The PDK used here is ASAP7 with modified .lib files: the timing, capacitance and power values were changed, while the .lef, .gds and wire RC files are unchanged. All results below are for the modified .lib, and differ from what the original PDK gives.

--- src/rtl/to8bit_pkg.sv ---
// Shared definitions for the 8-bit link: mode codes, serializer state encoding
// and the last-byte-index helper.
package to8bit_pkg;

    localparam logic [1:0] MODE8  = 2'b00;
    localparam logic [1:0] MODE16 = 2'b01;
    localparam logic [1:0] MODE32 = 2'b10;

    typedef enum logic [0:0] {
        StIdle,
        StSend
    } state_e;

    // Index of the final byte of a word in the given mode; 2'b11 falls back to 8-bit.
    function automatic logic [1:0] lastIdx(input logic [1:0] mode);
        case (mode)
            MODE16:  return 2'd1;
            MODE32:  return 2'd3;
            default: return 2'd0;
        endcase
    endfunction

endpackage

--- src/rtl/to8bit_ser_if.sv ---
// Word-in / byte-out bus of the serializer. The master side drives the word and
// the downstream ready; the slave side is the serializer itself.
interface to8bit_ser_if;

    logic [1:0]  data_s;
    logic [7:0]  data_in;
    logic [15:0] data_in16;
    logic [31:0] data_in32;
    logic        in_valid;
    logic        in_ready;
    logic [7:0]  data_out;
    logic        out_valid;
    logic        out_ready;
    logic        ph16;
    logic        ph32;

    modport master (
        output data_s, data_in, data_in16, data_in32, in_valid, out_ready,
        input  in_ready, data_out, out_valid, ph16, ph32
    );

    modport slave (
        input  data_s, data_in, data_in16, data_in32, in_valid, out_ready,
        output in_ready, data_out, out_valid, ph16, ph32
    );

endinterface

--- src/rtl/to8bit_phase.sv ---
// Byte-index to phase-strobe decoder. Produces the clk16/clk32-style strobes the
// receiver expects for a given byte position; 8-bit words keep both strobes high.
module to8bit_phase
    import to8bit_pkg::*;
(
    input  logic [1:0] cnt_i,
    input  logic [1:0] mode_i,
    output logic       ph16_o,
    output logic       ph32_o
);

    // Strobes follow the byte index only for multi-byte modes.
    always_comb begin
        ph16_o = 1'b1;
        ph32_o = 1'b1;
        if (mode_i == MODE16 || mode_i == MODE32) begin
            ph16_o = ~cnt_i[0];
            ph32_o = ~cnt_i[1];
        end
    end

endmodule

--- src/rtl/to8bit_ser.sv ---
// Word-to-byte serializer: takes one 8/16/32-bit word per handshake and emits it
// LSB-first as registered bytes with phase strobes for the from8bit receiver.
module to8bit_ser
    import to8bit_pkg::*;
(
    input  logic         clk_i,
    input  logic         rst_ni,
    input  logic         enb_i,
    to8bit_ser_if.slave  bus_io
);

    state_e      state_q, state_d;
    logic [31:0] word_q, word_d;
    logic [1:0]  mode_q, mode_d;
    logic [1:0]  cnt_q, cnt_d;
    logic [1:0]  last_q, last_d;
    logic [7:0]  data_q, data_d;
    logic        valid_q, valid_d;
    logic        ph16_q, ph16_d;
    logic        ph32_q, ph32_d;

    logic        out_hs;
    logic        word_done;
    logic        in_ready;
    logic        accept;
    logic [31:0] sel_word;
    logic [31:0] byte_src;
    logic [1:0]  nxt_idx;
    logic [1:0]  nxt_mode;
    logic [7:0]  nxt_byte;
    logic        nxt_ph16;
    logic        nxt_ph32;

    // Handshakes only count while enabled, so enb_i=0 freezes progress.
    assign out_hs    = valid_q & bus_io.out_ready & enb_i;
    assign word_done = out_hs & (cnt_q == last_q);
    assign in_ready  = rst_ni & enb_i & ((state_q == StIdle) | word_done);
    assign accept    = bus_io.in_valid & in_ready;

    // Pick the input word for the requested mode, zero-extended to 32 bits.
    always_comb begin
        sel_word = {24'h0, bus_io.data_in};
        case (bus_io.data_s)
            MODE16:  sel_word = {16'h0, bus_io.data_in16};
            MODE32:  sel_word = bus_io.data_in32;
            default: sel_word = {24'h0, bus_io.data_in};
        endcase
    end

    // Byte position and mode for the byte about to be registered: byte 0 of the
    // incoming word on accept, otherwise the successor within the held word.
    always_comb begin
        nxt_idx  = accept ? 2'd0 : 2'(cnt_q + 2'd1);
        nxt_mode = accept ? bus_io.data_s : mode_q;
        byte_src = accept ? sel_word : word_q;
        nxt_byte = byte_src[7:0];
        case (nxt_idx)
            2'd1:    nxt_byte = byte_src[15:8];
            2'd2:    nxt_byte = byte_src[23:16];
            2'd3:    nxt_byte = byte_src[31:24];
            default: nxt_byte = byte_src[7:0];
        endcase
    end

    to8bit_phase u_phase (
        .cnt_i  (nxt_idx),
        .mode_i (nxt_mode),
        .ph16_o (nxt_ph16),
        .ph32_o (nxt_ph32)
    );

    // Next-state logic: load on accept, advance on a mid-word handshake, drop to
    // idle once the last byte is taken with no follow-on word.
    always_comb begin
        state_d = state_q;
        word_d  = word_q;
        mode_d  = mode_q;
        cnt_d   = cnt_q;
        last_d  = last_q;
        data_d  = data_q;
        valid_d = valid_q;
        ph16_d  = ph16_q;
        ph32_d  = ph32_q;

        if (accept) begin
            state_d = StSend;
            word_d  = sel_word;
            mode_d  = bus_io.data_s;
            last_d  = lastIdx(bus_io.data_s);
            cnt_d   = 2'd0;
            data_d  = nxt_byte;
            valid_d = 1'b1;
            ph16_d  = nxt_ph16;
            ph32_d  = nxt_ph32;
        end else if (state_q == StSend && out_hs) begin
            if (cnt_q != last_q) begin
                cnt_d  = nxt_idx;
                data_d = nxt_byte;
                ph16_d = nxt_ph16;
                ph32_d = nxt_ph32;
            end else begin
                state_d = StIdle;
                valid_d = 1'b0;
            end
        end
    end

    // State register: synchronous active-low reset beats enable; enb_i=0 holds all.
    always_ff @(posedge clk_i) begin
        if (!rst_ni) begin
            state_q <= StIdle;
            word_q  <= 32'h0;
            mode_q  <= MODE8;
            cnt_q   <= 2'd0;
            last_q  <= 2'd0;
            data_q  <= 8'h00;
            valid_q <= 1'b0;
            ph16_q  <= 1'b0;
            ph32_q  <= 1'b0;
        end else if (enb_i) begin
            state_q <= state_d;
            word_q  <= word_d;
            mode_q  <= mode_d;
            cnt_q   <= cnt_d;
            last_q  <= last_d;
            data_q  <= data_d;
            valid_q <= valid_d;
            ph16_q  <= ph16_d;
            ph32_q  <= ph32_d;
        end
    end

    assign bus_io.in_ready  = in_ready;
    assign bus_io.data_out  = data_q;
    assign bus_io.out_valid = valid_q;
    assign bus_io.ph16      = ph16_q;
    assign bus_io.ph32      = ph32_q;

endmodule

--- src/flat_wrapper.sv ---
// flat-port wrapper written by rule: the top's interface ports become plain ports
module to8bit_ser_flat import to8bit_pkg::*;
  (clk_i, rst_ni, enb_i, bus_io_data_s, bus_io_data_in, bus_io_data_in16, bus_io_data_in32, bus_io_in_valid, bus_io_out_ready, bus_io_in_ready, bus_io_data_out, bus_io_out_valid, bus_io_ph16, bus_io_ph32);
  to8bit_ser_if bus_io_i ();
  input  logic clk_i;
  input  logic rst_ni;
  input  logic enb_i;
  input wire logic [$bits(bus_io_i.data_s)-1:0] bus_io_data_s;
  input wire logic [$bits(bus_io_i.data_in)-1:0] bus_io_data_in;
  input wire logic [$bits(bus_io_i.data_in16)-1:0] bus_io_data_in16;
  input wire logic [$bits(bus_io_i.data_in32)-1:0] bus_io_data_in32;
  input wire logic [$bits(bus_io_i.in_valid)-1:0] bus_io_in_valid;
  input wire logic [$bits(bus_io_i.out_ready)-1:0] bus_io_out_ready;
  output wire logic [$bits(bus_io_i.in_ready)-1:0] bus_io_in_ready;
  output wire logic [$bits(bus_io_i.data_out)-1:0] bus_io_data_out;
  output wire logic [$bits(bus_io_i.out_valid)-1:0] bus_io_out_valid;
  output wire logic [$bits(bus_io_i.ph16)-1:0] bus_io_ph16;
  output wire logic [$bits(bus_io_i.ph32)-1:0] bus_io_ph32;
  assign bus_io_i.data_s = bus_io_data_s;
  assign bus_io_i.data_in = bus_io_data_in;
  assign bus_io_i.data_in16 = bus_io_data_in16;
  assign bus_io_i.data_in32 = bus_io_data_in32;
  assign bus_io_i.in_valid = bus_io_in_valid;
  assign bus_io_i.out_ready = bus_io_out_ready;
  assign bus_io_in_ready = bus_io_i.in_ready;
  assign bus_io_data_out = bus_io_i.data_out;
  assign bus_io_out_valid = bus_io_i.out_valid;
  assign bus_io_ph16 = bus_io_i.ph16;
  assign bus_io_ph32 = bus_io_i.ph32;
  to8bit_ser u_core (.clk_i(clk_i), .rst_ni(rst_ni), .enb_i(enb_i), .bus_io(bus_io_i));
endmodule
--- config.mk ---
export PLATFORM = asap7
export DESIGN_NAME = to8bit_ser_flat
export DESIGN_NICKNAME = d
export VERILOG_FILES = /design/src/rtl/to8bit_pkg.sv /design/src/rtl/to8bit_ser_if.sv /design/src/rtl/to8bit_phase.sv /design/src/rtl/to8bit_ser.sv /design/src/flat_wrapper.sv
export SDC_FILE = /design/constraint.sdc
export NUM_CORES = 1
export LEC_CHECK = 0
export BUFFER_PORTS_ARGS = -buffer_cell BUFx4_ASAP7_75t_R
export CAP_MARGIN = 30
export CORE_AREA = 1 1 17.3 11.1
export CORNER = WC
export DETAILED_ROUTE_END_ITERATION = 8
export DIE_AREA = 0 0 18.3 12.1
export HOLD_SLACK_MARGIN = 3.0
export SYNTH_ARGS = -nofsm -noshare
export SYNTH_HDL_FRONTEND = slang
export SYNTH_SLANG_ARGS = --single-unit
export WC_NLDM_LIB_FILES = /design/modified/asap7sc7p5t_AO_RVT_SS_nldm_211120.lib /design/modified/asap7sc7p5t_INVBUF_RVT_SS_nldm_220122.lib /design/modified/asap7sc7p5t_OA_RVT_SS_nldm_211120.lib /design/modified/asap7sc7p5t_SIMPLE_RVT_SS_nldm_211120.lib /design/modified/asap7sc7p5t_SEQ_RVT_SS_nldm_220123.lib
--- constraint.sdc ---
# times in ps, capacitances in fF
create_clock -name clk_i -period 1814 [get_ports clk_i]
set_input_delay 90.7 -clock clk_i [delete_from_list [all_inputs] [get_ports clk_i]]
set_output_delay 90.7 -clock clk_i [all_outputs]
set_load 0.5 [all_outputs]
--- asap7_excerpts/config.mk ---
# Some lines of asap7/config.mk
# The design's config.mk overrides what is set with ?=.
export DONT_USE_CELLS          = *x1p*_ASAP7* *xp*_ASAP7*
export DONT_USE_CELLS          += SDF* ICG*
export MIN_ROUTING_LAYER       ?= M2
export MIN_CLK_ROUTING_LAYER   ?= M4
export MAX_ROUTING_LAYER       ?= M7
--- asap7_excerpts/tech.lef ---
# Some lines of asap7/lef/asap7_tech_1x_201209.lef
LAYER M2
  TYPE ROUTING ;
  DIRECTION HORIZONTAL ;
  WIDTH 0.018 ;
  PITCH 0.045 0.036 ;
END M2
LAYER M3
  TYPE ROUTING ;
  DIRECTION VERTICAL ;
  PITCH 0.036 ;
  WIDTH 0.018 ;
END M3
LAYER M4
  TYPE ROUTING ;
  DIRECTION HORIZONTAL ;
  PITCH 0.048 ;
  WIDTH 0.024 ;
END M4
LAYER M5
  TYPE ROUTING ;
  DIRECTION VERTICAL ;
  PITCH 0.048 ;
  WIDTH 0.024 ;
END M5
LAYER M6
  TYPE ROUTING ;
  DIRECTION HORIZONTAL ;
  PITCH 0.064 ;
  WIDTH 0.032 ;
END M6
LAYER M7
  TYPE ROUTING ;
  DIRECTION VERTICAL ;
  PITCH 0.064 ;
  WIDTH 0.032 ;
  TYPE ROUTING ;
  DIRECTION VERTICAL ;
END M7
# Some lines of asap7/lef/asap7sc7p5t_28_R_1x_220121a.lef
SITE asap7sc7p5t
  CLASS CORE ;
  SIZE 0.054 BY 0.270 ;
END asap7sc7p5t
--- asap7_excerpts/setRC.tcl ---
# Some lines of asap7/setRC.tcl
# kohm/um and fF/um, for estimates until the routed wires are extracted.
set_layer_rc -layer M2 -resistance 4.62311E-02 -capacitance 1.84542E-01
set_layer_rc -layer M3 -resistance 3.63251E-02 -capacitance 1.53955E-01
set_layer_rc -layer M4 -resistance 2.03083E-02 -capacitance 1.89434E-01
set_layer_rc -layer M5 -resistance 1.93005E-02 -capacitance 1.71593E-01
set_layer_rc -layer M6 -resistance 1.18619E-02 -capacitance 1.76146E-01
set_layer_rc -layer M7 -resistance 1.25311E-02 -capacitance 1.47030E-01
set_wire_rc -signal -resistance 3.23151E-02 -capacitance 1.73323E-01
set_wire_rc -clock -resistance 5.13971E-02 -capacitance 1.44549E-01
--- asap7_excerpts/modified/cells.lib ---
/* modified .lib (not the original values) */
/* An excerpt, not the whole library; the values are the modified ones that the flow read. Cells:
   for some kinds of gate, the type with the most instances after synthesis of run 1. Some cells of
   the worst setup path after synthesis of run 1 are included. Some of that path's arcs have their
   delay table, with only the index points near the path's slews and loads. Of an arc's conditions,
   only those that set its delay on the path are kept. Further tables are examples, with their first
   few index points only. Units and nominal conditions, the same in each file, are given once.
   Everything else is left out. */
/* /design/modified/asap7sc7p5t_AO_RVT_SS_nldm_211120.lib (modified) */
library (asap7sc7p5t_AO_RVT_SS_nldm_211120) {
  delay_model : table_lookup;
  capacitive_load_unit (1,ff);
  leakage_power_unit : "1pW";
  time_unit : "1ps";
  voltage_unit : "1V";
  nom_voltage : 0.63;
  lu_table_template (delay_template_7x7_x1) {
    variable_1 : input_net_transition;
    variable_2 : total_output_net_capacitance;
  }
  cell (AO31x2_ASAP7_75t_R) {
    area : 0.23328;
    pin (Y) {
      direction : output;
      function : "(A1 * A2 * A3) + (B)";
      timing () {
        related_pin : "A2";
        timing_sense : positive_unate;
        timing_type : combinational;
        cell_rise (delay_template_7x7_x1) {
          index_1 ("40, 80");
          index_2 ("5.76, 11.52");
          values ( \
            "94.8675, 127.682", \
            "108.675, 141.711" \
          );
        }
      }
    }
    pin (A1) {
      direction : input;
      capacitance : 1.04535;
    }
    pin (A2) {
      direction : input;
      capacitance : 0.971255;
    }
    pin (A3) {
      direction : input;
      capacitance : 0.96174;
    }
    pin (B) {
      direction : input;
      capacitance : 0.876404;
    }
  }
  cell (AOI221x1_ASAP7_75t_R) {
    area : 0.20412;
    leakage_power () {
      value : 1652.27;
    }
    pin (Y) {
      direction : output;
      function : "(!A1 * !B1 * !C) + (!A1 * !B2 * !C) + (!A2 * !B1 * !C) + (!A2 * !B2 * !C)";
    }
    pin (A1) {
      direction : input;
      capacitance : 0.837301;
    }
    pin (A2) {
      direction : input;
      capacitance : 0.791243;
    }
    pin (B1) {
      direction : input;
      capacitance : 0.838577;
    }
    pin (B2) {
      direction : input;
      capacitance : 0.797878;
    }
    pin (C) {
      direction : input;
      capacitance : 0.832953;
    }
  }
}
/* /design/modified/asap7sc7p5t_INVBUF_RVT_SS_nldm_220122.lib (modified) */
library (asap7sc7p5t_INVBUF_RVT_SS_nldm_211120) {
  lu_table_template (delay_template_7x7_x1) {
    variable_1 : input_net_transition;
    variable_2 : total_output_net_capacitance;
  }
  cell (BUFx2_ASAP7_75t_R) {
    area : 0.0729;
    leakage_power () {
      value : 1640.73;
    }
    pin (Y) {
      direction : output;
      function : "A";
    }
    pin (A) {
      direction : input;
      capacitance : 0.531825;
    }
  }
  cell (BUFx3_ASAP7_75t_R) {
    area : 0.08748;
    pin (Y) {
      direction : output;
      function : "A";
      timing () {
        related_pin : "A";
        timing_sense : positive_unate;
        timing_type : combinational;
        cell_rise (delay_template_7x7_x1) {
          index_1 ("10, 20, 40, 80");
          index_2 ("1.44, 2.88, 5.76, 11.52");
          values ( \
            "24.0863, 27.958, 34.8632, 47.8958", \
            "27.9574, 31.8034, 38.6991, 51.7271", \
            "34.8641, 38.7544, 45.619, 58.6378", \
            "44.8569, 48.9077, 55.9537, 69.072" \
          );
        }
      }
    }
    pin (A) {
      direction : input;
      capacitance : 0.617092;
    }
  }
  cell (BUFx6f_ASAP7_75t_R) {
    area : 0.1458;
    pin (Y) {
      direction : output;
      function : "A";
      timing () {
        related_pin : "A";
        timing_sense : positive_unate;
        timing_type : combinational;
        cell_rise (delay_template_7x7_x1) {
          index_1 ("20, 40");
          index_2 ("2.88, 5.76");
          values ( \
            "26.873, 30.7419", \
            "33.6597, 37.5039" \
          );
        }
      }
    }
    pin (A) {
      direction : input;
      capacitance : 1.1752;
    }
  }
  cell (INVx1_ASAP7_75t_R) {
    area : 0.04374;
    leakage_power () {
      value : 643.514;
    }
    pin (Y) {
      direction : output;
      function : "!A";
      timing () {
        related_pin : "A";
        timing_sense : negative_unate;
        timing_type : combinational;
        cell_rise (delay_template_7x7_x1) {
          index_1 ("5, 10, 20");
          index_2 ("0.72, 1.44, 2.88");
          values ( \
            "13.1156, 19.3028, 31.5199", \
            "15.4513, 21.6811, 33.9123", \
            "20.0772, 26.438, 38.6966" \
          );
        }
      }
    }
    pin (A) {
      direction : input;
      capacitance : 0.729245;
    }
  }
}
/* /design/modified/asap7sc7p5t_OA_RVT_SS_nldm_211120.lib (modified) */
library (asap7sc7p5t_OA_RVT_SS_nldm_211120) {
  lu_table_template (delay_template_7x7_x1) {
    variable_1 : input_net_transition;
    variable_2 : total_output_net_capacitance;
  }
  power_lut_template (power_template_7x7_x1) {
    variable_1 : input_transition_time;
    variable_2 : total_output_net_capacitance;
  }
  cell (OA211x2_ASAP7_75t_R) {
    area : 0.11664;
    leakage_power () {
      value : 1481.52;
    }
    pin (Y) {
      direction : output;
      function : "(A1 * B * C) + (A2 * B * C)";
      timing () {
        related_pin : "A2";
        timing_sense : positive_unate;
        timing_type : combinational;
        cell_rise (delay_template_7x7_x1) {
          index_1 ("20, 40, 80");
          index_2 ("1.44, 2.88, 5.76");
          values ( \
            "41.9564, 48.4959, 59.4945", \
            "48.3013, 54.8233, 65.8142", \
            "58.9209, 65.5832, 76.6184" \
          );
        }
      }
      internal_power () {
        related_pin : "C";
        when : "(!A1 * A2 * B)";
        rise_power (power_template_7x7_x1) {
          index_1 ("5, 10, 20");
          index_2 ("1.44, 2.88, 5.76");
          values ( \
            "0.132668, 0.136144, 0.141088", \
            "0.132044, 0.135531, 0.14052", \
            "0.130945, 0.134709, 0.139628" \
          );
        }
      }
    }
    pin (A1) {
      direction : input;
      capacitance : 0.443468;
    }
    pin (A2) {
      direction : input;
      capacitance : 0.471775;
    }
    pin (B) {
      direction : input;
      capacitance : 0.357643;
    }
    pin (C) {
      direction : input;
      capacitance : 0.367653;
    }
  }
}
/* /design/modified/asap7sc7p5t_SIMPLE_RVT_SS_nldm_211120.lib (modified) */
library (asap7sc7p5t_SIMPLE_RVT_SS_nldm_211120) {
  lu_table_template (delay_template_7x7_x1) {
    variable_1 : input_net_transition;
    variable_2 : total_output_net_capacitance;
  }
  power_lut_template (power_template_7x7_x1) {
    variable_1 : input_transition_time;
    variable_2 : total_output_net_capacitance;
  }
  cell (AND2x4_ASAP7_75t_R) {
    area : 0.1458;
    pin (Y) {
      direction : output;
      function : "(A * B)";
      timing () {
        related_pin : "A";
        timing_sense : positive_unate;
        timing_type : combinational;
        cell_rise (delay_template_7x7_x1) {
          index_1 ("80, 160");
          index_2 ("5.76, 11.52");
          values ( \
            "84.8018, 102.19", \
            "102.937, 120.769" \
          );
        }
      }
    }
    pin (A) {
      direction : input;
      capacitance : 1.04809;
    }
    pin (B) {
      direction : input;
      capacitance : 1.00636;
    }
  }
  cell (AND3x1_ASAP7_75t_R) {
    area : 0.08748;
    leakage_power () {
      value : 829.29;
    }
    pin (Y) {
      direction : output;
      function : "(A * B * C)";
    }
    pin (A) {
      direction : input;
      capacitance : 0.603535;
    }
    pin (B) {
      direction : input;
      capacitance : 0.562246;
    }
    pin (C) {
      direction : input;
      capacitance : 0.561377;
    }
  }
  cell (NAND2x1_ASAP7_75t_R) {
    area : 0.08748;
    leakage_power () {
      value : 622.139;
    }
    pin (Y) {
      direction : output;
      function : "(!A) + (!B)";
      timing () {
        related_pin : "A";
        timing_sense : negative_unate;
        timing_type : combinational;
        cell_rise (delay_template_7x7_x1) {
          index_1 ("5, 10, 20");
          index_2 ("0.72, 1.44, 2.88");
          values ( \
            "25.6635, 33.8011, 49.7333", \
            "28.4825, 36.6899, 52.6883", \
            "34.5477, 42.7054, 58.7042" \
          );
        }
      }
      internal_power () {
        related_pin : "B";
        rise_power (power_template_7x7_x1) {
          index_1 ("5, 10");
          index_2 ("0.72, 1.44, 2.88");
          values ( \
            "0.119222, 0.122951, 0.125664", \
            "0.114326, 0.118995, 0.122229" \
          );
        }
      }
    }
    pin (A) {
      direction : input;
      capacitance : 1.23012;
    }
    pin (B) {
      direction : input;
      capacitance : 1.22951;
    }
  }
  cell (NOR2x1_ASAP7_75t_R) {
    area : 0.08748;
    leakage_power () {
      value : 1014.4;
    }
    pin (Y) {
      direction : output;
      function : "(!A * !B)";
      timing () {
        related_pin : "A";
        timing_sense : negative_unate;
        timing_type : combinational;
        cell_rise (delay_template_7x7_x1) {
          index_1 ("5, 10");
          index_2 ("0.72, 1.44, 2.88");
          values ( \
            "15.6181, 20.8262, 31.1287", \
            "17.446, 22.6928, 33.0376" \
          );
        }
      }
    }
    pin (A) {
      direction : input;
      capacitance : 1.27868;
    }
    pin (B) {
      direction : input;
      capacitance : 1.29969;
    }
  }
  cell (OR3x1_ASAP7_75t_R) {
    area : 0.08748;
    leakage_power () {
      value : 721.044;
    }
    pin (Y) {
      direction : output;
      function : "(A) + (B) + (C)";
      timing () {
        related_pin : "A";
        timing_sense : positive_unate;
        timing_type : combinational;
        cell_rise (delay_template_7x7_x1) {
          index_1 ("5, 10");
          index_2 ("0.72, 1.44, 2.88");
          values ( \
            "30.6088, 38.363, 53.2219", \
            "33.3836, 41.1761, 56.1049" \
          );
        }
      }
    }
    pin (A) {
      direction : input;
      capacitance : 0.538195;
    }
    pin (B) {
      direction : input;
      capacitance : 0.500685;
    }
    pin (C) {
      direction : input;
      capacitance : 0.501196;
    }
  }
  cell (XNOR2x1_ASAP7_75t_R) {
    area : 0.17496;
    leakage_power () {
      value : 3955.12;
    }
    pin (Y) {
      direction : output;
      function : "(A * B) + (!A * !B)";
      timing () {
        related_pin : "B";
        timing_sense : positive_unate;
        timing_type : combinational;
        when : "A";
        cell_rise (delay_template_7x7_x1) {
          index_1 ("40, 80, 160, 320");
          index_2 ("0.72, 1.44, 2.88");
          values ( \
            "49.6619, 54.026, 61.6647", \
            "60.1153, 64.7008, 72.5684", \
            "75.5004, 80.3522, 88.5935", \
            "97.2352, 102.719, 111.558" \
          );
        }
      }
    }
    pin (A) {
      direction : input;
      capacitance : 1.46276;
    }
    pin (B) {
      direction : input;
      capacitance : 1.47202;
    }
  }
}
/* /design/modified/asap7sc7p5t_SEQ_RVT_SS_nldm_220123.lib (modified) */
library (asap7sc7p5t_SEQ_RVT_SS_nldm_220123) {
  lu_table_template (delay_template_7x7) {
    variable_1 : input_net_transition;
    variable_2 : total_output_net_capacitance;
  }
  power_lut_template (passive_power_template_7x1) {
    variable_1 : input_transition_time;
  }
  cell (DFFHQNx1_ASAP7_75t_R) {
    area : 0.2916;
    leakage_power () {
      value : 1920.43;
    }
    pin (QN) {
      direction : output;
      function : "IQN";
      timing () {
        related_pin : "CLK";
        timing_sense : non_unate;
        timing_type : rising_edge;
        cell_rise (delay_template_7x7) {
          index_1 ("5, 10, 20");
          index_2 ("2.88, 5.76");
          values ( \
            "120.213, 148.713", \
            "122.654, 151.149", \
            "127.609, 156.115" \
          );
        }
      }
    }
    pin (CLK) {
      direction : input;
      capacitance : 0.455571;
      internal_power () {
        when : "(!D * !QN)";
        fall_power (passive_power_template_7x1) {
          index_1 ("5, 10");
          values ( \
            "0.410685, 0.408771" \
          );
        }
      }
    }
    pin (D) {
      direction : input;
      capacitance : 0.535221;
    }
    ff (IQN,IQNN) {
      clocked_on : "CLK";
      next_state : "!D";
    }
  }
}
Results with the modified .lib:
## Cells and area after synthesis of run 1, for the excerpt's cell types

Cells by type:

| cell | number | area (µm²) |
|---|---|---|
| DFFHQNx1 | 49 | 14.288 |
| INVx1 | 46 | 2.012 |
| OA211x2 | 36 | 4.199 |
| NAND2x1 | 24 | 2.100 |
| NOR2x1 | 19 | 1.662 |
| BUFx2 | 18 | 1.312 |
| OR3x1 | 14 | 1.225 |
| AND3x1 | 13 | 1.137 |
| AOI221x1 | 8 | 1.633 |
| BUFx6f | 7 | 1.021 |
| BUFx3 | 7 | 0.612 |
| AND2x4 | 3 | 0.437 |
| XNOR2x1 | 2 | 0.350 |
| AO31x2 | 1 | 0.233 |
| types not in the excerpt (19) | 83 | 10.206 |
| all cells | 330 | 42.428 |

## Cell delays on the worst setup path before layout of run 1

No wires, ideal clock.

| launch | value |
|---|---|
| path kind | flip-flop to flip-flop |
| launch clock arrival | 0.0 ps |

Arcs:

| cell | timing arc | edges | input transition (ps) | load capacitance (fF) | cell delay (ps) |
|---|---|---|---|---|---|
| DFFHQNx1 | CLK->QN | rise->rise | 0.0 | 4.90 | 137.8 |
| XNOR2x1 | B->Y | rise->rise | 115.8 | 1.51 | 72.1 |
| AO31x2 | A2->Y | rise->rise | 67.1 | 6.06 | 106.0 |
| AND2x4 | A->Y | rise->rise | 91.3 | 6.34 | 89.1 |
| BUFx3 | A->Y | rise->rise | 54.5 | 5.64 | 49.1 |
| BUFx3 | A->Y | rise->rise | 34.7 | 5.97 | 44.3 |
| OA211x2 | A2->Y | rise->rise | 35.7 | 1.18 | 45.7 |
| BUFx6f | A->Y | rise->rise | 21.0 | 0.54 | 24.1 |

| end of the path | value |
|---|---|
| arrival | 568.1 ps |
| data required time | 1,777.6 ps |
| setup slack | 1,209.6 ps |

Results with the modified .lib:
==> metrics.yaml, run 1 <==
outcome: "complete, no violations"
htree_levels: 2
routedWlPerCell_um: 2.29
fin_tns_setup_ps: 0
core_um2: 162
ctsHoldBuffers: 0
cellLeakagePower_nw: 470
cts_setup_buffers: 0
rsz0062_at_grt: "false"
port_buffers: 74
syn_to_final_growth_pct: 18.2
yosysSeqAreaShare: 0.337
cts_resized: 0
clk_path_buf_depth: 2
grt_max_degree: 38
syn_area_um2: 42.4
rows: 37
drv_slew: 0
p_per_area_nw_per_um2: 997
ant_nets: 0
netlist_instances: 330
worstSetupStartpoint: "u_core.cnt_q[0]$_SDFFE_PN0P_"
die_h_um: 12.1
ys_types: 33
hold_class: "input pin to flop"
avgSynthCellArea_um2: 0.129
vias: 3191
cts_tree: "done"
via_per_inst: 7.01
io_pins: 75
crit_type: "flop to flop"
hp-start: "bus_io_data_s[1]"
ys_seq_elements: 49
cts_sinks: 49
overflow: 0
cp.required_ps: 1879
cp-end-kind: "flop"
relSlewSlack: 0.0387
routed_wl_um: 1040
drive_above_1_share: 0.457
fin_total_pwr_mw: 0.0500
switching_share: 0.288
fin_crit_ps: 886
p_clk_frac: 0.299
fp.dieW_um: 18.3
final_min_period_over_clock_period: 0.488
yosys_warnings: 1
hold_viol_final: 0
combPwrFrac: 0.208
fmax_mhz: 1130
p_switching_mw: 0.0144
arrival_ps: 951
cap_violations: 0
dp_hpwl_um: 788
grt_pass1_wl_um: 1580
syn_nets: 393
reg2reg_from: "u_core.cnt_q[0]$_SDFFE_PN0P_"
whs_path_depth: 2
p_seq_frac: 0.492
die_area_um2: 221
internal-power_mw: 0.0351
ir_drop_v: 0.000305
drc_errors: 0
setup_viol_count_final: 0
antenna_cells: 0
rr_worst_depth: 6
start_util: 0.261
tightest_slew_ps: 308
clk_latency_ps: 90
path_max_fanout: 24
place.gp.congestion: 0.602
clock-root-buffer: "BUFx4"
clock_skew_ps: 6.61
grt_usage: 0.0563
grt_pass1_vias: 3026
drt_first_pass_iters: 3
num-nets-final: 443
path_clk_slew_ps: 45
cts_buffers: 5
drt_iter0_drc: 97
critPathLaunchType: "flop"
## stage by stage
stage / setup slack, ps / area [µm²] / hold WS, ps / util / std cells
floorplan: 1210 / 42.4 / 123 / - / 330
global placement: 972 / 49.2 / 129 / 0.303 / 447
detailed placement: 947 / 49.2 / 126 / 0.303 / 447
CTS: 942 / 50.2 / 64.5 / 0.309 / 455
global route: 910 / 50.2 / 64.8 / 0.309 / 455
finish: 928 / 50.2 / 65.9 / 0.309 / 455
## path summary, 6_finish.rpt
kind / end / slack, ps
setup / recovery: u_core.word_q[16]$_SDFFE_PN0P_ / 928
hold / removal: u_core.mode_q[1]$_SDFFE_PN0P_ / 66
setup reg to reg: u_core.word_q[16]$_SDFFE_PN0P_ / 928
hold reg to reg: u_core.word_q[0]$_SDFFE_PN0P_ / 129
## registers in the layout, summed over array words and instances (netlist names)
signal                   flops
u_core.bus_io.data_out       8
u_core.bus_io.out_valid      1
u_core.bus_io.ph16           1
u_core.bus_io.ph32           1
u_core.cnt_q                 2
u_core.last_q                2
u_core.mode_q                2
u_core.word_q               32
## metal layers
layer / GRT usage / routed length, µm / vias up
M1: - / - / 1256
M2: 0.148 / 488 / 1699
M3: 0.0890 / 407 / 193
M4: 0.0284 / 115 / 43
M5: 0.0127 / 32 / 0
M6: 0 / 0 / 0
M7: 0 / 0 / -
## cell usage after synthesis
library cell / count / area [µm²]
OA222x2: 1 / 0.175
BUFx4f: 1 / 0.117
XNOR2x1: 2 / 0.350
BUFx6f: 7 / 1.02
AOI221x1: 8 / 1.63
AND3x1: 13 / 1.14
DFFHQNx1: 49 / 14.3
BUFx3: 7 / 0.612
OR4x1: 9 / 0.919
OA221x2: 5 / 1.17
OA31x2: 1 / 0.219
AND2x2: 8 / 0.700
AO32x1: 6 / 0.700
AND3x4: 1 / 0.204
XNOR2x2: 2 / 0.321
AO221x1: 8 / 1.17
NAND3x1: 1 / 0.160
AO21x1: 6 / 0.525
OR3x1: 14 / 1.22
AND4x1: 1 / 0.102
OAI22x1: 1 / 0.146
NOR2x1: 19 / 1.66
XOR2x2: 2 / 0.321
NAND2x2: 1 / 0.146
AND2x4: 3 / 0.437
OA22x2: 2 / 0.292
OA21x2: 26 / 2.65
BUFx2: 18 / 1.31
OA211x2: 36 / 4.20
AO31x2: 1 / 0.233
NAND2x1: 24 / 2.10
INVx1: 46 / 2.01
AOI211x1: 1 / 0.175
## critical path, stage by stage, from the launching register on
cell and delay [ps]:
DFFHQNx1 227, XNOR2x1 98, AO31x2 119, AND2x4 129, BUFx2 128, AND3x1 110
OA21x2 39
## cell type report
class,instances,area [µm²]
timing repair buffer,76,7.70
fill,747,112
inverter,46,2.03
clock buffer,6,0.773
sequential,49,14.3
tap,74,2.16
clock inverter,2,0.160
multi-input combinational,202,23.1
## layout by cell type, fill, tap and decap left out, types with 9 or more instances in the layout
master,instances
OR4x1,9
DFFHQNx1,49
AND3x1,13
BUFx4,79
NOR2x1,19
OA21x2,26
INVx1,45
OA211x2,36
OR3x1,14
NAND2x1,24
## power by group through the flow
stage / Sequential, mW / Combinational (mW) / Clock (mW)
global placement: 0.0256 / 0.0104 / 0
global route: 0.0247 / 0.0110 / 0.0159
floorplan: 0.0255 / 0.00702 / 0
finish: 0.0246 / 0.0104 / 0.0150
detailed placement: 0.0256 / 0.0104 / 0
CTS: 0.0246 / 0.0105 / 0.0153
## cells by family after synthesis
group | share of synthesized area
AOI/OAI and AO/OA | 0.313
xor gates and xnor gates | 0.0234
buffers and inverters | 0.120
DFF | 0.337
and+or+nand+nor | 0.207
No activity file was read; power rests on OpenSTA's default activity.
==> inputs of run 2 (changes only) <==
--- a/config.mk
+++ b/config.mk
@@ -5,12 +5,13 @@
 export SDC_FILE = /design/constraint.sdc
 export NUM_CORES = 1
 export LEC_CHECK = 0
+export ABC_AREA = 1
 export BUFFER_PORTS_ARGS = -buffer_cell BUFx4_ASAP7_75t_R
 export CAP_MARGIN = 30
-export CORE_AREA = 1 1 17.3 11.1
+export CORE_AREA = 1 1 18.7 11.9
 export CORNER = WC
 export DETAILED_ROUTE_END_ITERATION = 8
-export DIE_AREA = 0 0 18.3 12.1
+export DIE_AREA = 0 0 19.7 12.9
 export HOLD_SLACK_MARGIN = 3.0
 export SYNTH_ARGS = -nofsm -noshare
 export SYNTH_HDL_FRONTEND = slang
==> constraint.sdc (replaced) <==
# times in ps, capacitances in fF
create_clock -name clk_i -period 820 [get_ports clk_i]
set_input_delay 41 -clock clk_i [delete_from_list [all_inputs] [get_ports clk_i]]
set_output_delay 41 -clock clk_i [all_outputs]
set_load 0.5 [all_outputs]
Results with the modified .lib:
==> metrics.yaml, run 2 <==
outcome: "complete, no violations"
top_register: "u_core.word_q"
fin_crit_ps: 697  # -189 ps
drc_errors: 0  # unchanged
grt_pass1_vias: 3289  # +8.7%
m2_length_um: 516  # +5.7%
clock_skew_ps: 5.33  # -1.29 ps
final_cell_mix: "INVx1 (109), OAI21x1 (90), BUFx4 (79)"
arrival_ps: 789  # -162 ps
path_max_fanout: 28  # +17%
cts_tree: "done"
yosys_warnings: 1  # unchanged
cp_num_buf_inv: 2  # +1
grt_pass1_wl_um: 1620  # +2.9%
yosys_most_used_dff: "DFFHQNx1"
hold_viol_final: 0  # unchanged
cp-end-kind: "flop"
synthArstFlopShare: 0  # unchanged
num-fill-cells: 912  # +22%
p_per_area_nw_per_um2: 1990  # +100%
cts_buffers: 5  # unchanged
via_per_inst: 6.10  # -13%
path_clk_slew_ps: 44  # about the same
ys_types: 27  # -18%
rows: 40  # +8.1%
core_um2: 191  # +17%
cts_sinks: 49  # unchanged
critPathMaxStageDelay_ps: 152  # -75 ps
crit_type: "flop to flop"
grt_usage: 0.0512  # -0.00510
ctsHoldBuffers: 0  # unchanged
routed_wl_um: 1050  # +0.48%
crit_slowest_cell: "BUFx2"
syn_area_um2: 50.1  # +18%
critPathLaunchType: "flop"
final_common_cell: "INVx1"
tightest_slew_ps: 270  # -37.6 ps
rsz0062_at_grt: "false"
die_h_um: 12.9  # +6.6%
synth.area.top_cells: "DFFHQNx1 (29%), OAI21x1 (21%), INVx1 (9.5%)"
clock-root-buffer: "BUFx4"
yosysMostFrequentCell: "INVx1"
io_pins: 75  # unchanged
multiInputGateArea_um2: 27.8  # +21%
fin_tns_setup_ps: 0  # unchanged
drive_above_1_share: 0.314  # -0.143
cellLeakagePower_nw: 535  # +14%
synth_common_cells: "INVx1 (109), OAI21x1 (90), DFFHQNx1 (49)"
fp.dieW_um: 19.7  # +7.7%
die_area_um2: 254  # +15%
clk_path_buf_depth: 2  # unchanged
ff_latch_area_um2: 14.3  # unchanged
syn_nets: 492  # +25%
ir_drop_v: 0.000453  # +48%
start_util: 0.263  # +0.00132
drt_iter0_drc: 34  # -65%
avgSynthCellArea_um2: 0.117  # -9.2%
fmax_mhz: 1440  # +27%
ys_seq_elements: 49  # unchanged
dp_hpwl_um: 854  # +8.4%
antenna_cells: 0  # unchanged
place.gp.congestion: 0.561  # -6.8%
drv_slew: 0  # unchanged
drt_first_pass_iters: 3  # unchanged
cap_violations: 0  # unchanged
final_min_period_over_clock_period: 0.849  # +0.361
overflow: 0  # unchanged
grt_max_degree: 29  # -24%
cts_setup_buffers: 0  # unchanged
wl_m4_um: 83  # -28%
dp_slack_ps: 139  # -809 ps
cpLargestDelayFamily: "buffers and inverters"
hold_class: "input pin to flop"
syn_to_final_growth_pct: 17.4
port_buffers: 74  # unchanged
clk_latency_ps: 90  # about the same
cp.required_ps: 912  # -967 ps
relSlewSlack: 0.156  # +0.117
vias: 3501  # +9.7%
num-nets-final: 556  # +26%
synthDominantAreaCellType: "DFFHQNx1"
ant_nets: 0  # unchanged
synth_top_area_share: 0.285  # -0.0515
worst_slack_ps: 123  # -805 ps
routedWlPerCell_um: 1.83  # -20%
setup_viol_count_final: 0  # unchanged
cp_cell_sequence: "XOR2x1 -> NOR3x1 -> OAI21x1 -> BUFx2 -> NOR3x1 -> OAI21x1 -> INVx1 -> OA31x2"
yosysSeqAreaShare: 0.285  # -0.0515
largest_reg_flops: 32  # unchanged
netlist_instances: 429  # +30%
dr_wl_m3_um: 416  # +2.2%
htree_levels: 2  # unchanged
cts_resized: 0  # unchanged
==> run 2: cells by family after synthesis <==
kind of cell / synth area share
AND/OR/NAND/NOR: 0.191
XOR/XNOR: 0.00990
AO/OA/AOI/OAI: 0.355
buffers and inverters: 0.159
flip-flops: 0.285
==> run 2: power by group <==
group	switching [mW]	total, mW	internal, mW
Sequential	0.00101	0.0538	0.0527
Clock	0.0196	0.0322	0.0126
Combinational	0.0178	0.0309	0.0127
==> run 2: area by class of cell <==
type / count / area share
inverters: 115 / 0.0883
clock inverters: 2 / 0.00198
repair buffers: 83 / 0.140
flip-flops and latches: 49 / 0.243
well taps: 80 / 0.0397
clock buffers: 6 / 0.0131
multi-input cells: 239 / 0.474
==> run 2: path summary, 6_finish.rpt <==
check	start	end	slack [ps]	cells after the start
min	rst_ni	u_core.bus_io.out_valid$_SDFFE_PN0P_	14	2
max reg2reg	u_core.last_q[1]$_SDFFE_PN0P_	u_core.bus_io.data_out[6]$_SDFFE_PN0P_	123	8
min reg2reg	u_core.word_q[18]$_SDFFE_PN0P_	u_core.word_q[18]$_SDFFE_PN0P_	144	3
max	u_core.last_q[1]$_SDFFE_PN0P_	u_core.bus_io.data_out[6]$_SDFFE_PN0P_	123	8
==> run 2: through the flow <==
step | total power [mW] | instances | area (µm²) | utilization | hold WS (ps)
after floorplan | 0.0784 | 429 | 50.1 | - | 89.8
after CTS | 0.117 | 574 | 58.8 | 0.308 | 13.6
after global routing | 0.121 | 574 | 58.8 | 0.308 | 12.7
after detailed placement | 0.0872 | 566 | 57.9 | 0.304 | 121
after global placement | 0.0870 | 566 | 57.9 | 0.304 | 121
final | 0.117 | 574 | 58.8 | 0.308 | 14.4
==> run 2: per-layer routing <==
metal  vias up  global-route usage  part of all wire
M7           -                   0                 0
M6           0                   0                 0
M5           0              0.0128             0.031
M4          44              0.0203             0.079
M3         150              0.0859              0.40
M2        1829               0.133              0.49
M1        1478                   -                 -
==> inputs of run 3 (changes only) <==
==> constraint.sdc (replaced) <==
# times in ps, capacitances in fF
create_clock -name clk_i -period 580 [get_ports clk_i]
set_input_delay 29 -clock clk_i [delete_from_list [all_inputs] [get_ports clk_i]]
set_output_delay 29 -clock clk_i [all_outputs]
set_load 0.5 [all_outputs]
Results with the modified .lib:
==> metrics.yaml, run 3 (synthesis results as in run 2) <==
clock-root-buffer: "BUFx4"
p_per_area_nw_per_um2: 2610  # +31%
top_register: "u_core.word_q"
tightest_slew_ps: 199  # -71.4 ps
crit_type: "flop to flop"
dp_slack_ps: -7.33  # -146 ps
via_per_inst: 6.13  # +0.49%
start_util: 0.263  # unchanged
hold_viol_final: 0  # unchanged
worst_slack_ps: 5.80  # -118 ps
fin_tns_setup_ps: 0  # unchanged
fp.dieW_um: 19.7  # unchanged
drt_iter0_drc: 51  # +50%
drive_above_1_share: 0.361  # +0.0469
routedWlPerCell_um: 1.85  # +1.0%
final_cell_mix: "INVx1 (109), OAI21x1 (90), BUFx4 (79)"
rsz0062_at_grt: "true"
p_seq_frac: 0.470  # +0.010
antenna_cells: 0  # unchanged
critPathLaunchType: "flop"
path_clk_slew_ps: 43  # about the same
cts_sinks: 49  # unchanged
ff2ff_setup_slack_ps: 6  # -118 ps
switching_share: 0.334  # +0.00566
port_buffers: 74  # unchanged
fmax_mhz: 1740  # +21%
hold_class: "input pin to flop"
rr_worst_depth: 8  # unchanged
drv_slew: 0  # unchanged
crit_slowest_cell: "DFFHQNx1"
place.gp.congestion: 0.549  # -2.2%
vias: 3702  # +5.7%
htree_levels: 2  # unchanged
grt_pass1_wl_um: 1740  # +7.1%
ir_drop_v: 0.000653  # +44%
holdWs_ps: 32.9  # +18.6 ps
relSlewSlack: 0.379  # +0.223
placed_cell_area_um2: 59.2  # +2.3%
cp.required_ps: 643  # -270 ps
cp_num_buf_inv: 2  # unchanged
final_area_um2: 61.9  # +5.4%
drt_first_pass_iters: 2  # -1
internal-power_mw: 0.107  # +37%
die_h_um: 12.9  # unchanged
combPwrFrac: 0.294  # +0.030
outcome: "complete, no violations"
cp_cell_sequence: "XOR2x2 -> NOR2x1 -> OAI21x1 -> NOR3x2 -> INVx5 -> OAI21x1 -> OR2x2 -> INVx2"
final_min_period_over_clock_period: 0.990  # +0.141
clock_skew_ps: 5.20  # -0.121 ps
syn_to_final_growth_pct: 23.7
rows: 40  # unchanged
drc_errors: 0  # unchanged
p_clk_frac: 0.236  # -0.040
critPathMaxStageDelay_ps: 126  # -26 ps
fin_total_pwr_mw: 0.162  # +38%
cellLeakagePower_nw: 605  # +13%
die_area_um2: 254  # unchanged
routed_wl_um: 1120  # +6.3%
crit_top_cell: "OAI21x1"
grt_usage: 0.0536  # +0.00238
dp_hpwl_um: 872  # +2.0%
p_switching_mw: 0.0540  # +41%
cpLargestDelayFamily: "simple AND/OR/NAND/NOR gates"
fin_crit_ps: 574  # -122 ps
overflow: 0  # unchanged
clk_latency_ps: 88  # -2 ps
ant_nets: 0  # unchanged
arrival_ps: 637  # -152 ps
path_max_fanout: 7  # -75%
cap_violations: 0  # unchanged
final_common_cell: "INVx1"
placedCellCount: 579  # +2.3%
setup_viol_count_final: 0  # unchanged
largest_reg_flops: 32  # unchanged
io_pins: 75  # unchanged
cts_buffers: 5  # unchanged
num-nets-final: 587  # +5.6%
grt_pass1_vias: 3556  # +8.1%
whs_path_depth: 4  # +2
cp-end-kind: "flop"
cts_tree: "done"
grt_max_degree: 43  # +48%
clk_path_buf_depth: 2  # unchanged
post-route-util: 0.325  # +0.0166
core_um2: 191  # unchanged
stdcell_count: 604  # +5.2%
cp_num_cells: 8  # unchanged
run 3: cell types whose count changed in the layout (fill, tap and decap cells not counted), moves of 2 or more:
cell | before | now
BUFx2 | 8 | 25
BUFx6f | 0 | 5
AND2x2 | 10 | 7
AND2x4 | 0 | 3
BUFx4f | 0 | 3
NOR2x1 | 34 | 31
NOR2x2 | 1 | 4
BUFx3 | 1 | 3
BUFx5 | 0 | 2
run 3: area by class of cell:
type	count	area, µm²
Fill cell	907	129
Multi-Input combinational cell	239	28.2
Sequential cell	49	14.3
Timing Repair Buffer	113	11.2
Inverter	115	5.19
Tap cell	80	2.33
Clock buffer	5	0.510
Clock inverter	2	0.131
Timing Repair inverter	1	0.0875
run 3: repair_timing:
item	4_1_cts	5_1_grt
pin swaps	5	7
setup buffers	6	11
hold buffers	0	0
gates resized for setup	2	15
gates cloned	0	2
setup endpoints to repair	7	28
run 3: tightest hold or removal path, stage by stage:
cell	delay, ps
BUFx4	44
OAI21x1	22
NOR2x1	22
OA31x2	39
run 3: worst paths after layout:
check                                                  endpoint                      startpoint
worst max-delay path              u_core.word_q[3]$_SDFFE_PN0P_    u_core.cnt_q[1]$_SDFFE_PN0P_
worst min register to register   u_core.word_q[21]$_SDFFE_PN0P_  u_core.word_q[21]$_SDFFE_PN0P_
worst min-delay path            u_core.bus_io.ph16$_SDFFE_PN0P_                bus_io_data_s[0]
worst max register to register    u_core.word_q[3]$_SDFFE_PN0P_    u_core.cnt_q[1]$_SDFFE_PN0P_
run 3: power groups by stage:
stage / clock (mW) / combinational [mW] / sequential (mW)
CTS: 0.0385 / 0.0462 / 0.0760
global route: 0.0411 / 0.0500 / 0.0761
floorplan: 0 / 0.0315 / 0.0791
finish: 0.0381 / 0.0475 / 0.0760
detailed placement: 0 / 0.0454 / 0.0792
global placement: 0 / 0.0449 / 0.0791
run 3: per-layer routing:
layer,GRT usage,part of all wire,vias up,wire [µm]
M6,0,0,0,0
M7,0,0,-,0
M1,-,-,1540,-
M5,0.0119,0.029,0,32
M3,0.0919,0.41,173,457
M2,0.139,0.48,1945,530
M4,0.0195,0.083,44,93
